--- src/rtl/gray_pkg.sv ---
// Shared Gray-code helpers for the counter and its load-path converter.
package gray_pkg;

   localparam int unsigned GRAY_MAX_W = 32;

   typedef logic [GRAY_MAX_W-1:0] gword_t;

   function automatic gword_t bin2gray_f(input gword_t b);
      return b ^ (b >> 1);
   endfunction

   // A zero-extended code converts correctly at any width up to GRAY_MAX_W.
   function automatic gword_t gray2bin_f(input gword_t g);
      gword_t b;
      b[GRAY_MAX_W-1] = g[GRAY_MAX_W-1];
      for (int i = int'(GRAY_MAX_W) - 2; i >= 0; i--) begin
         b[i] = b[i+1] ^ g[i];
      end
      return b;
   endfunction

   function automatic gword_t max_val_f(input int unsigned w);
      return gword_t'({GRAY_MAX_W{1'b1}} >> (GRAY_MAX_W - w));
   endfunction

endpackage

--- src/rtl/gray2bin_n.sv ---
// Width-generic Gray-to-binary converter: XOR prefix chain from the MSB down.
module gray2bin_n #(
   parameter int unsigned WIDTH = 4
) (
   input  logic [WIDTH-1:0] i_gray,
   output logic [WIDTH-1:0] o_bin
);

   logic w_acc;

   always_comb begin
      o_bin = '0;
      w_acc = 1'b0;
      for (int i = int'(WIDTH) - 1; i >= 0; i--) begin
         w_acc    = w_acc ^ i_gray[i];
         o_bin[i] = w_acc;
      end
   end

endmodule

--- src/rtl/gray_counter.sv ---
// Up/down Gray-code counter with Gray-coded load, wrap or saturate at the bounds.
module gray_counter #(
   parameter int unsigned WIDTH     = 4,
   parameter int unsigned RESET_VAL = 0,
   parameter bit          SATURATE  = 1'b0
) (
   input  logic             clk,
   input  logic             rst,
   input  logic             en,
   input  logic             up,
   input  logic             load,
   input  logic [WIDTH-1:0] load_gray,
   output logic [WIDTH-1:0] bin,
   output logic [WIDTH-1:0] gray,
   output logic             wrap
);

   import gray_pkg::*;

   localparam logic [WIDTH-1:0] MAX_BIN  = WIDTH'(max_val_f(WIDTH));
   localparam logic [WIDTH-1:0] RST_BIN  = WIDTH'(RESET_VAL);
   localparam logic [WIDTH-1:0] RST_GRAY = WIDTH'(bin2gray_f(gword_t'(RESET_VAL)));

   generate
      if (WIDTH < 2 || WIDTH > GRAY_MAX_W) begin : g_bad_width
         $error("gray_counter: WIDTH out of range");
      end
      if (gword_t'(RESET_VAL) > max_val_f(WIDTH)) begin : g_bad_reset
         $error("gray_counter: RESET_VAL does not fit in WIDTH");
      end
   endgenerate

   logic [WIDTH-1:0] r_bin;
   logic [WIDTH-1:0] r_gray;
   logic             r_wrap;

   logic [WIDTH-1:0] w_load_bin;
   logic [WIDTH-1:0] w_step_bin;
   logic [WIDTH-1:0] w_step_gray;
   logic             w_at_bound;

   gray2bin_n #(
      .WIDTH (WIDTH)
   ) u_load_conv (
      .i_gray (load_gray),
      .o_bin  (w_load_bin)
   );

   assign w_at_bound  = up ? (r_bin == MAX_BIN) : (r_bin == '0);
   assign w_step_bin  = up ? (r_bin + WIDTH'(1)) : (r_bin - WIDTH'(1));
   assign w_step_gray = WIDTH'(bin2gray_f(gword_t'(w_step_bin)));

   // Priority rst > load > en; bin and gray always update on the same edge.
   always_ff @(posedge clk) begin
      if (rst) begin
         r_bin  <= RST_BIN;
         r_gray <= RST_GRAY;
         r_wrap <= 1'b0;
      end else if (load) begin
         r_bin  <= w_load_bin;
         r_gray <= load_gray;
         r_wrap <= 1'b0;
      end else if (en) begin
         if (SATURATE && w_at_bound) begin
            r_wrap <= 1'b0;
         end else begin
            r_bin  <= w_step_bin;
            r_gray <= w_step_gray;
            r_wrap <= w_at_bound;
         end
      end else begin
         r_wrap <= 1'b0;
      end
   end

   assign bin  = r_bin;
   assign gray = r_gray;
   assign wrap = r_wrap;

endmodule

--- config.mk ---
export PLATFORM = ihp-sg13g2
export DESIGN_NAME = gray_counter
export DESIGN_NICKNAME = d
export VERILOG_FILES = /design/src/rtl/gray_pkg.sv /design/src/rtl/gray2bin_n.sv /design/src/rtl/gray_counter.sv
export SDC_FILE = /design/constraint.sdc
export NUM_CORES = 1
export LEC_CHECK = 0
export ABC_AREA = 1
export BUFFER_PORTS_ARGS = -buffer_cell sg13g2_buf_2
export CAP_MARGIN = 20
export CORE_AREA = 18 18 81 84
export DETAILED_ROUTE_END_ITERATION = 16
export DIE_AREA = 0 0 99 102
export SETUP_SLACK_MARGIN = 0.15
export SLEW_MARGIN = 20
export SYNTH_ARGS = -nofsm -noshare
export SYNTH_HDL_FRONTEND = slang
export SYNTH_SLANG_ARGS = --single-unit
--- constraint.sdc ---
create_clock -name clk -period 0.8 [get_ports clk]
set_input_delay 0.08 -clock clk [delete_from_list [all_inputs] [get_ports clk]]
set_output_delay 0.08 -clock clk [all_outputs]
set_load 0.02 [all_outputs]
Word-level counts from Yosys, hierarchy flattened
Cells that the tools add are included.
- add/subtract/negate cells: 2
- eq/ne operators: 1
- multiplexer cells: 6
- bitwise logic cells: 5
- reductions and logical operators: 3
- operators with widths (operator ; number):
    4-bit two-way mux ; 5
    4-bit by 1-bit adder with 4-bit output, second input constant ; 1
    4-bit == test, second input constant ; 1
    4-bit zero test ; 1
    4-bit by 1-bit subtractor with 4-bit output, second input constant ; 1
    4-bit by 3-bit bitwise XOR with 4-bit output ; 1
    3-bit OR reduction ; 1
    1-bit bitwise XOR ; 3
    2-bit nonzero test ; 1
    1-bit two-way mux ; 1
    1-bit inverter ; 1
- bits in registers: 9
- input port bits: 9
- output and inout bits: 9
- logic and storage cells: 20

Depth between registers and ports, before layout
Gate-level depths: netlist of the first run.
- word-level depth: 5
- gate-level depth with buffers: 10
- gate-level depth less buffers: 10

Modules after synthesis
A second synthesis of the first run with hierarchy kept.
- cell total of the unflattened synthesis: 95
- area total of the unflattened synthesis: 1233.6 µm²
- by module, submodules not included (module ; instances ; cells an instance ; area each (µm²) ; sequential area each (µm²)):
    gray_counter ; 1 ; 77 ; 1079.3 ; 440.9
    gray2bin_n ; 1 ; 18 ; 154.2 ; 0.0

Least setup slack after synthesis of the first run
No wires, ideal clock.
- path kind: reg-to-reg
- from: reg r_bin[1] (netlist: bin[1])
- to: reg r_gray[1] (netlist: gray[1])
- library setup time: 0.122 ns
- arrival time: 0.817 ns
- required time: 0.678 ns
- setup slack: -0.139 ns
- cell stages (with the launch flop): 9
- buffers on the path: 0
- clock period less this slack: 0.939 ns
- cell sequence: dfrbpq_1 -> inv_4 -> nand2_2 -> nor2b_2 -> xor2_1 -> nand2_1 -> a21oi_1 -> a21oi_1 -> a21oi_2
- word-level cells in the longest chain between the ends: 5
- elaborated cells between the ends (all ways): 6
- those cells by class: add/sub (2); mux (3); bitwise (1)
- RTL lines (what ; RTL line ; source):
    start: declaration ; gray_counter.sv:33 ; logic [WIDTH-1:0] r_bin;
    start signal: assignment ; gray_counter.sv:60 ; r_bin <= w_load_bin;
    start signal: assignment ; gray_counter.sv:67 ; r_bin <= w_step_bin;
    4-bit by 1-bit subtractor with 4-bit output or 4-bit by 1-bit adder with 4-bit output (tied branches) ; gray_counter.sv:50 ; assign w_step_bin = up ? (r_bin + WIDTH'(1)) : (r_bin - WIDTH'(1));
    4-bit two-way mux (*) ; gray_counter.sv:50 ;
    4-bit by 3-bit bitwise XOR with 4-bit output (*) ; gray_pkg.sv:9 ; return b ^ (b >> 1);
    4-bit two-way mux (*) ; gray_counter.sv:63 ; end else if (en) begin
    4-bit two-way mux (*) ; gray_counter.sv:59 ; end else if (load) begin
    end signal: assignment ; gray_counter.sv:61 ; r_gray <= load_gray;
    end signal: assignment ; gray_counter.sv:68 ; r_gray <= w_step_gray;
    end: declaration ; gray_counter.sv:34 ; logic [WIDTH-1:0] r_gray;
Every way passes the cells marked *; elsewhere a longest branch is shown, timed or not. The select of a mux whose other input is x is not followed.
A chain may end at the register's enable or synchronous reset.

Worst setup path after layout of the first run
Same ends and word-level chain as after synthesis.

==> results.py, run 1 <==
metrics = {
    "route": {
        "via_count": 632,
        "wl_metal2_um": 1450,
        "drc": 0,
        "dr.pass1.iters": 4,
        "routedWlPerCell_um": 18.7,
        "drt_wl_total_um": 2500,
        "antenna_left": 0,
        "post_drt_via_cell_ratio": 4.72,
        "top_layer": "Metal4",
        "drt-initial-drc-count": 24,
        "wl_metal4_um": 33,
        "wl_metal3_um": 1010,
    },
    "floorplanning": {
        "placementRows": 17,
        "core_area_um2": 4010,
        "die_h_um": 102,
        "floorplan.initialDensity": 0.259,
        "dieArea_um2": 10100,
        "tap_cells": 0,
        "die_width_um": 99,
        "io_pins": 18,
    },
    "synthesis": {
        "yosysSeqAreaShare": 0.378,
        "ys_ff_latch": 8,
        "ys_types": 23,
        "synth_area_um2": 1040,
        "syn_area_per_cell_um2": 13.1,
        "synthCells": 79,
        "synth_top_cell_area_share": 0.378,
        "synth_area_leaders": "dfrbpq_1, nand2_1, a21oi_1",
        "ys.warnings.count": 1,
        "synth_top_area_cell": "dfrbpq_1",
    },
    "placed_design": {
        "dp_hpwl_um": 1990,
        "io_buffers": 17,
        "dpl.cell_count": 124,
        "gp_congestion": 0.496,
    },
    "sta": {
        "rsz0062_at_grt": "yes",
        "fmax_ghz": 1.02,
        "min_period_ns": 0.980,
        "slew_viol_final": 0,
        "finalCritPeriodShare": 1.23,
        "hold_slack_ns": 0.0834,
        "final.setup_skew_ns": 0.0156,
        "finalSetupViolations": 9,
        "hold_violations": 0,
        "layout_setup_ws_ns": -0.180,
        "drv_fanout": 0,
        "max-slew-margin-rel": 0.922,
        "tightest_slew_ns": 0.195,
    },
    "layout": {
        "stdcell_count": 134,
        "drive_gt1_frac": 0.396,
        "final_nets": 144,
        "diodes": 0,
        "syn2layout_area_growth_pct": 65.4,
        "finalCoreUtilization": 0.428,
        "n_fill_cell": 268,
    },
    "power_and_ir_drop": {
        "switching_share": 0.264,
        "leakage_nw": 154,
        "p_switching_mw": 0.323,
        "pwr_density_cell_nw_per_um2": 712,
        "pwr-share-comb": 0.349,
        "clkPwrFrac": 0.152,
        "intPower_mw": 0.899,
        "seqPwrFrac": 0.499,
        "vdd_drop_max_v": 0.00582,
    },
    "min_path": {
        "holdPathStages": 2,
        "hold_end": "gray[2]",
        "hp-start": "rst",
        "hp-class": "in2reg",
    },
    "worst_setup_path": {
        "reg2reg_depth": 9,
        "crit_top_cell": "a21oi_2",
        "path_cells": "inv_4 -> nor2_2 -> buf_1 -> nor2b_2 -> xor2_1 -> nand2_1 -> a21oi_2 -> a21oi_2 -> a21oi_2",
        "arrival_ns": 1.03,
        "r2r_slack_ns": -0.18,
        "critPathLaunchType": "flip-flop",
        "crit_type": "reg2reg",
        "r2r-start": "bin[1]",
        "crit_fanout": 4,
        "r2r-end": "gray[1]",
        "cp-end-kind": "flip-flop",
        "cpMaxStageDelayCell": "dfrbpq_2",
        "required_ns": 0.85,
        "slowest_delay_ns": 0.20,
    },
    "clock_network": {
        "cts.clk_slew.worst_paths_ns": 0.07,
        "clock_latency_ns": 0.16,
        "clkSinkCount": 8,
        "cts-root-buf": "buf_2",
        "cts_buffer_depth": 2,
        "cts_made_buffers": 3,
        "h-tree-depth": 1,
        "cts_tree": "built",
    },
    "status": {
        "violations": "negative setup slack",
        "status": "finished with violations",
    },
    "grt": {
        "grtUsageTotal": 0.0362,
        "grt_pass1_wl_um": 3940,
        "grt_max_degree": 8,
        "antenna_found_initial": 0,
        "grt_overflow": 0,
        "grt_pass1_vias": 671,
    },
    "job": {
        "drv_cap": 0,
    },
}
-- cells by family after synthesis --
| kind of cell | synth area share |
|---|---|
| AOI/OAI and AO/OA | 0.206 |
| xor gates and xnor gates | 0.0420 |
| buffers and inverters | 0.0542 |
| DFF | 0.378 |
| other | 0.00699 |
| and+or+nand+nor | 0.313 |
-- state kept, by name, indices dropped and copies added (netlist names) --
signal	cells
bin	4
gray	3
wrap	1
-- layout by cell type (no fill, tap or decap), types with 2 or more instances in the layout --
cell type,n
nand3_1,4
dfrbpq_2,4
buf_16,2
tiehi,8
nand2b_1,2
buf_8,7
buf_1,24
a21oi_1,5
nor2b_2,2
nand2_2,9
o21ai_1,6
inv_1,6
xnor2_1,2
buf_2,16
nand2_1,9
nor2_1,4
a21oi_2,6
a22oi_1,2
nor2_2,3
dfrbpq_1,4
-- layer usage --
metal   up-vias  GRT usage
Metal1      369          -
Metal2      259     0.0936
Metal3        4     0.0550
Metal4        0          0
Metal5        -          0
-- through the flow --
stage | setup slack [ns] | power [mW] | TNS (ns) | area, µm²
2_1_floorplan | -0.0882 | 0.782 | -0.214 | 1090
3_5_place_dp | -0.139 | 0.910 | -0.602 | 1400
4_1_cts | -0.144 | 1.15 | -0.569 | 1560
5_1_grt | -0.255 | 1.29 | -1.38 | 1720
6_report | -0.180 | 1.22 | -0.810 | 1720
3_3_place_gp | -0.140 | 0.905 | -0.464 | 1400
-- synthesized netlist by cell type --
master    number
nand2_2        4
nand3_1        4
xnor2_1        2
a21o_1         1
nor2b_1        2
nor2_2         3
o21ai_1        6
nor2b_2        1
tiehi          1
buf_1          1
inv_4          1
nand2b_1       2
a221oi_1       1
inv_1          7
nor3_1         2
nand2_1       14
nand2b_2       1
dfrbpq_1       8
xor2_1         1
a22oi_1        2
nor2_1         4
a21oi_2        2
a21oi_1        9
-- critical path, delay by kind of cell, from the launching register on --
kind            cells  cell delay, ns
compound gates      3            0.18
xor+xnor            1            0.17
buf+inv             2            0.11
flops               1            0.20
simple gates        3            0.21
-- power groups by stage --
stage	Clock, mW	Sequential (mW)	Combinational, mW
floorplan	0	0.637	0.146
global placement	0	0.613	0.292
detailed placement	0	0.613	0.297
CTS	0.192	0.607	0.353
global route	0.219	0.611	0.465
finish	0.186	0.610	0.426
-- layout make-up --
class | instances | area (µm²) | share of cell area
Multi-Input combinational cell | 61 | 633 | 0.369
Timing Repair Buffer | 45 | 541 | 0.315
Sequential cell | 8 | 399 | 0.233
Tie cell | 8 | 58.1 | 0.0338
Inverter | 8 | 50.8 | 0.0296
Clock buffer | 4 | 34.5 | 0.0201
-- timing repair --
| item | CTS | global route |
|---|---|---|
| hold buffers | 0 | 0 |
| pin swaps | 4 | 4 |
| endpoints found under the setup margin | 11 | 11 |
| gates resized for setup | 16 | 13 |
| setup buffers | 2 | 4 |
-- worst max path at each step --
stage / start / end / slack (ns) / depth (start not counted)
final: bin[1] / gray[1] / -0.18 / 9
after global routing: bin[1] / bin[1] / -0.25 / 7
after CTS: bin[1] / bin[1] / -0.14 / 7
after detailed placement: bin[1] / bin[1] / -0.14 / 7
after global placement: bin[1] / gray[1] / -0.14 / 9
after floorplan: bin[1] / gray[1] / -0.09 / 8
Note: power is estimated with default switching activity, not from simulation.
==> run 2: changes to the inputs <==
==> constraint.sdc (replaced) <==
create_clock -name clk -period 0.9 [get_ports clk]
set_input_delay 0.09 -clock clk [delete_from_list [all_inputs] [get_ports clk]]
set_output_delay 0.09 -clock clk [all_outputs]
set_load 0.02 [all_outputs]
==> run 2 against run 1 <==
Against the previous run:
- the flow still finishes with violations (negative setup slack)
- clock skew is 0.0062 ns lower
- global-route usage up 0.27 points
- register-to-register slack better by 0.06 ns
- clock power shrank 7%
- combinational power decreased by 27%
==> results.py, run 2 (synthesis gave the netlist of run 1 again) <==
metrics = {
    "sta": {
        "final.setup_skew_ns": 0.00948,
        "fmax_ghz": 0.983,
        "hold_violations": 0,
        "min_period_ns": 1.02,
        "drv_fanout": 0,
        "layout_setup_ws_ns": -0.118,
        "slew_viol_final": 0,
        "max-slew-margin-rel": 0.932,
        "tightest_slew_ns": 0.170,
        "rsz0062_at_grt": "yes",
        "finalSetupViolations": 5,
        "finalCritPeriodShare": 1.13,
    },
    "route": {
        "via_count": 656,
        "dr.pass1.iters": 4,
        "antenna_left": 0,
        "drt_wl_total_um": 2710,
        "post_drt_via_cell_ratio": 5.13,
        "routedWlPerCell_um": 21.1,
        "drc": 0,
        "drt-initial-drc-count": 35,
    },
    "clock_network": {
        "cts.clk_slew.worst_paths_ns": 0.06,
        "clock_latency_ns": 0.17,
        "holdBufCountCts": 0,
        "cts_made_buffers": 3,
        "cts_tree": "built",
        "h-tree-depth": 1,
        "clkSinkCount": 8,
        "cts_buffer_depth": 2,
        "cts-root-buf": "buf_2",
    },
    "layout": {
        "diodes": 0,
        "mostFrequentLayoutCell": "buf_2",
        "multi_input_area_um2": 624,
        "final_nets": 138,
        "stdcell_count": 128,
        "syn2layout_area_growth_pct": 44.8,
        "drive_gt1_frac": 0.375,
        "largest_reg_flops": 4,
        "n_fill_cell": 289,
        "final_cell_mix": "buf_2, buf_1, nand2_2, nand2_1, tiehi",
        "ff_latch_area_um2": 397,
    },
    "worst_setup_path": {
        "critPathLaunchType": "flip-flop",
        "r2r-start": "bin[1]",
        "crit_type": "reg2reg",
        "cp-end-kind": "flip-flop",
        "reg2reg_depth": 7,
        "crit_fanout": 4,
        "arrival_ns": 1.05,
        "r2r_slack_ns": -0.12,
        "required_ns": 0.93,
        "r2r-end": "bin[1]",
    },
    "floorplanning": {
        "dieArea_um2": 10100,
        "die_h_um": 102,
        "tap_cells": 0,
        "placementRows": 17,
        "core_area_um2": 4010,
        "floorplan.initialDensity": 0.259,
        "io_pins": 18,
        "die_width_um": 99,
    },
    "placed_design": {
        "preCtsSetupSlack_ns": -0.0671,
        "dp_hpwl_um": 1990,
        "io_buffers": 17,
        "dpl.cell_count": 118,
        "gp_congestion": 0.498,
    },
    "grt": {
        "antenna_found_initial": 0,
        "grt_overflow": 0,
        "grt_pass1_wl_um": 4180,
        "grt_max_degree": 9,
        "grt_pass1_vias": 658,
        "grtUsageTotal": 0.0389,
    },
    "status": {
        "status": "finished with violations",
        "violations": "negative setup slack",
    },
    "min_path": {
        "hold_end": "gray[2]",
        "hp-start": "rst",
        "holdPathStages": 2,
        "hp-class": "in2reg",
    },
    "power_and_ir_drop": {
        "leakage_nw": 160,
        "pwr_density_cell_nw_per_um2": 679,
        "vdd_drop_max_v": 0.00545,
    },
    "job": {
        "drv_cap": 0,
    },
}
run 2: cell count changes in the layout (fill, tap and decap cells not counted), sizes merged:
cell	delta
buf	-6
run 2: layout make-up:
cell class                 count  share of cell area
clock buffer                   4              0.0229
inverter                       8              0.0326
multi-input combinational     61               0.415
sequential                     8               0.264
tie                            8              0.0386
timing repair buffer          39               0.226
run 2: routing by layer:
layer | up-vias | wire [µm] | GRT usage
Metal5 | - | 0 | 0
Metal4 | 0 | 63 | 0
Metal3 | 10 | 1060 | 0.0587
Metal2 | 286 | 1590 | 0.101
Metal1 | 360 | - | -
run 2: report_power, final:
group / internal (mW) / switching (mW) / total [mW]
registers: 0.522 / 0.0150 / 0.537
clock network: 0.0787 / 0.0942 / 0.173
logic: 0.134 / 0.176 / 0.310
run 2: how the worst max path moves through the flow:
stage / start / to / slack [ns] / depth (start not counted)
after global placement: bin[1] / gray[1] / -0.04 / 9
final: bin[1] / bin[1] / -0.12 / 7
after CTS: bin[1] / gray[1] / -0.10 / 9
after global routing: bin[1] / bin[1] / -0.20 / 7
after floorplan: bin[1] / gray[1] / 0.01 / 8
after detailed placement: bin[1] / gray[1] / -0.07 / 9
run 2: metrics by stage:
step	util	power [mW]	cell area [µm²]	hold slack (ns)	setup TNS, ns
after global placement	0.339	0.798	1360	0.254	-0.0824
after floorplan	-	0.695	1090	0.143	0
after CTS	0.361	0.998	1450	0.0834	-0.306
final	0.375	1.02	1500	0.0949	-0.346
after detailed placement	0.339	0.804	1360	0.257	-0.146
after global routing	0.375	1.07	1500	0.0860	-0.666
run 2: critical path, stage by stage (launching register included):
cell	delay (ns)
dfrbpq_2	0.21
inv_4	0.04
nor2_2	0.04
buf_2	0.08
nor2b_2	0.08
xor2_1	0.19
a21oi_1	0.12
a221oi_1	0.14
run 2: repair_timing:
| action | CTS | global route |
|---|---|---|
| setup buffers | 3 | 3 |
| hold endpoints to repair | 0 | 0 |
| endpoints found under the setup margin | 5 | 8 |
| pin swaps | 6 | 10 |
| resized for setup | 8 | 6 |
==> run 3: changes to the inputs <==
--- a/config.mk
+++ b/config.mk
@@ -5,14 +5,12 @@
 export SDC_FILE = /design/constraint.sdc
 export NUM_CORES = 1
 export LEC_CHECK = 0
-export ABC_AREA = 1
 export BUFFER_PORTS_ARGS = -buffer_cell sg13g2_buf_2
 export CAP_MARGIN = 20
 export CORE_AREA = 18 18 81 84
 export DETAILED_ROUTE_END_ITERATION = 16
 export DIE_AREA = 0 0 99 102
 export SETUP_SLACK_MARGIN = 0.15
-export SLEW_MARGIN = 20
 export SYNTH_ARGS = -nofsm -noshare
 export SYNTH_HDL_FRONTEND = slang
 export SYNTH_SLANG_ARGS = --single-unit
==> run 3 against run 2 <==
Against the previous run:
- the run now ends clean
- sequential share of layout area grew 3.0 points
- sequential power is essentially flat
- hold slack lost 0.0024 ns
- synthesized area grew 6.8%
- die area is the same
- final area shrank 10%
- core utilization shrank 3.8 points
- global-route usage shrank 0.73 points
- critical path type unchanged
- critical endpoint is now gray[2]
==> results.py, run 3 <==
metrics = {
    "synthesis": {
        "ys_types": 30,
        "synth_top_cell_area_share": 0.354,
        "synth_ff_type": "dfrbpq_1",
        "synth_area_leaders": "dfrbpq_1, buf_8, a21oi_1",
        "syn_area_per_cell_um2": 15.6,
        "yosysSeqAreaShare": 0.354,
        "synthCells": 71,
        "ys.warnings.count": 1,
        "synth_top_area_cell": "dfrbpq_1",
        "synth_commonest_cells": "a21oi_1, dfrbpq_1, nand2_1, xnor2_1",
        "synth_area_um2": 1110,
        "ys_ff_latch": 8,
    },
    "worst_setup_path": {
        "cp-end-kind": "flip-flop",
        "r2r_slack_ns": 0.05,
        "crit_fanout": 8,
        "crit_type": "reg2reg",
        "required_ns": 0.91,
        "critPathLaunchType": "flip-flop",
        "arrival_ns": 0.87,
    },
    "clock_network": {
        "clock_latency_ns": 0.15,
        "cts_tree": "built",
        "cts.clk_slew.worst_paths_ns": 0.05,
        "cts_made_buffers": 3,
        "cts-root-buf": "buf_2",
        "holdBufCountCts": 0,
        "clkSinkCount": 8,
        "cts_buffer_depth": 2,
        "h-tree-depth": 1,
    },
    "power_and_ir_drop": {
        "power.total_mw": 0.918,
        "clkPwrFrac": 0.176,
        "pwr-share-comb": 0.237,
        "vdd_drop_max_v": 0.00136,
        "seqPwrFrac": 0.587,
        "leakage_nw": 169,
        "intPower_mw": 0.699,
        "switching_share": 0.239,
        "p_switching_mw": 0.219,
        "pwr_density_cell_nw_per_um2": 681,
    },
    "layout": {
        "final_cell_mix": "buf_2, tiehi, buf_1",
        "largest_reg_flops": 4,
        "syn2layout_area_growth_pct": 21.6,
        "drive_gt1_frac": 0.301,
        "mostFrequentLayoutCell": "buf_2",
        "fin_area_um2": 1350,
        "multi_input_area_um2": 595,
        "finalCoreUtilization": 0.336,
        "diodes": 0,
        "final_nets": 113,
        "ff_latch_area_um2": 397,
        "n_fill_cell": 285,
        "stdcell_count": 103,
    },
    "sta": {
        "hold_slack_ns": 0.0925,
        "drv_fanout": 0,
        "final.setup_skew_ns": 0.000877,
        "max-slew-margin-rel": 0.931,
        "finalCritPeriodShare": 0.947,
        "rsz0062_at_grt": "yes",
        "fmax_ghz": 1.17,
        "setup_tns_ns": 0,
        "layout_setup_ws_ns": 0.0477,
        "min_period_ns": 0.852,
        "hold_violations": 0,
        "slew_viol_final": 0,
        "finalSetupViolations": 0,
        "tightest_slew_ns": 0.172,
    },
    "status": {
        "status": "finished, final reports clean",
    },
    "grt": {
        "grtUsageTotal": 0.0316,
        "busiest_layer": "Metal2",
        "grt_pass1_vias": 582,
        "antenna_found_initial": 0,
        "grt_overflow": 0,
        "grt_max_degree": 9,
        "use_metal4": 0,
        "grt_util_metal2": 0.0921,
        "use_metal3": 0.0398,
        "grt_pass1_wl_um": 3490,
    },
    "floorplanning": {
        "core_area_um2": 4010,
        "die_width_um": 99,
        "floorplan.initialDensity": 0.276,
        "placementRows": 17,
        "dieArea_um2": 10100,
        "tap_cells": 0,
        "io_pins": 18,
        "die_h_um": 102,
    },
    "placed_design": {
        "dpl.cell_count": 96,
        "gp_congestion": 0.451,
        "io_buffers": 17,
        "preCtsSetupSlack_ns": 0.0427,
        "place_area_um2": 1260,
        "dp_hpwl_um": 1780,
    },
    "route": {
        "post_drt_via_cell_ratio": 5.56,
        "via_count": 573,
        "drt_wl_total_um": 2200,
        "routedWlPerCell_um": 21.4,
        "dr.pass1.iters": 4,
        "drt-initial-drc-count": 17,
        "antenna_left": 0,
        "drc": 0,
    },
    "job": {
        "drv_cap": 0,
    },
    "min_path": {
        "hp-class": "in2reg",
    },
}
## run 3: cell types whose count changed after synthesis, moves of 3 or more
cell / previous run / this run
nand2_1: 14 / 5
buf_8: 0 / 4
nor2_2: 3 / 0
xnor2_1: 2 / 5
nand2_2: 4 / 0
inv_1: 7 / 3
## run 3: what timing repair did
item,4_1_cts,5_1_grt
gates resized for setup,4,1
endpoints found under the setup margin,7,7
setup buffers,3,0
endpoints found under the hold margin,0,0
pin swaps,10,5
cloned,0,0
## run 3: critical path, cell delays in order (launching register included)
cell	delay, ns
dfrbpq_2	0.23
or2_1	0.12
a22oi_1	0.11
xor2_1	0.10
a221oi_1	0.15
## run 3: final timing paths
path,cells after the start,endpoint,startpoint
setup / recovery,4,gray[2],bin[1]
hold / removal,2,gray[0],rst
setup reg to reg,4,gray[2],bin[1]
hold reg to reg,2,gray[2],gray[2]
## run 3: power by group through the flow
| stage | clock network, mW | logic, mW | registers (mW) |
|---|---|---|---|
| after CTS | 0.164 | 0.216 | 0.539 |
| after global placement | 0 | 0.193 | 0.544 |
| after detailed placement | 0 | 0.197 | 0.546 |
| after floorplan | 0 | 0.144 | 0.555 |
| final | 0.162 | 0.217 | 0.539 |
| after global routing | 0.182 | 0.238 | 0.541 |
## run 3: final cells by class
| cell class | count | share of cell area |
|---|---|---|
| multi-input combinational | 53 | 0.441 |
| sequential | 8 | 0.295 |
| timing repair buffer | 27 | 0.183 |
| tie | 8 | 0.0431 |
| clock buffer | 4 | 0.0256 |
| inverter | 3 | 0.0121 |
## run 3: per-layer routing
| metal | wire (µm) | share of wire |
|---|---|---|
| Metal4 | 22 | 0.010 |
| Metal5 | 0 | 0 |
| Metal3 | 794 | 0.36 |
| Metal2 | 1380 | 0.63 |
## run 3: logic make-up after synthesis
family,after synthesis,synth area share
AND/OR/NAND/NOR,27,0.244
multiplexers,1,0.0164
other,1,0.00655
buffers and inverters,9,0.119
AO/OA/AOI/OAI,17,0.155
flip-flops,8,0.354
XOR/XNOR,8,0.105
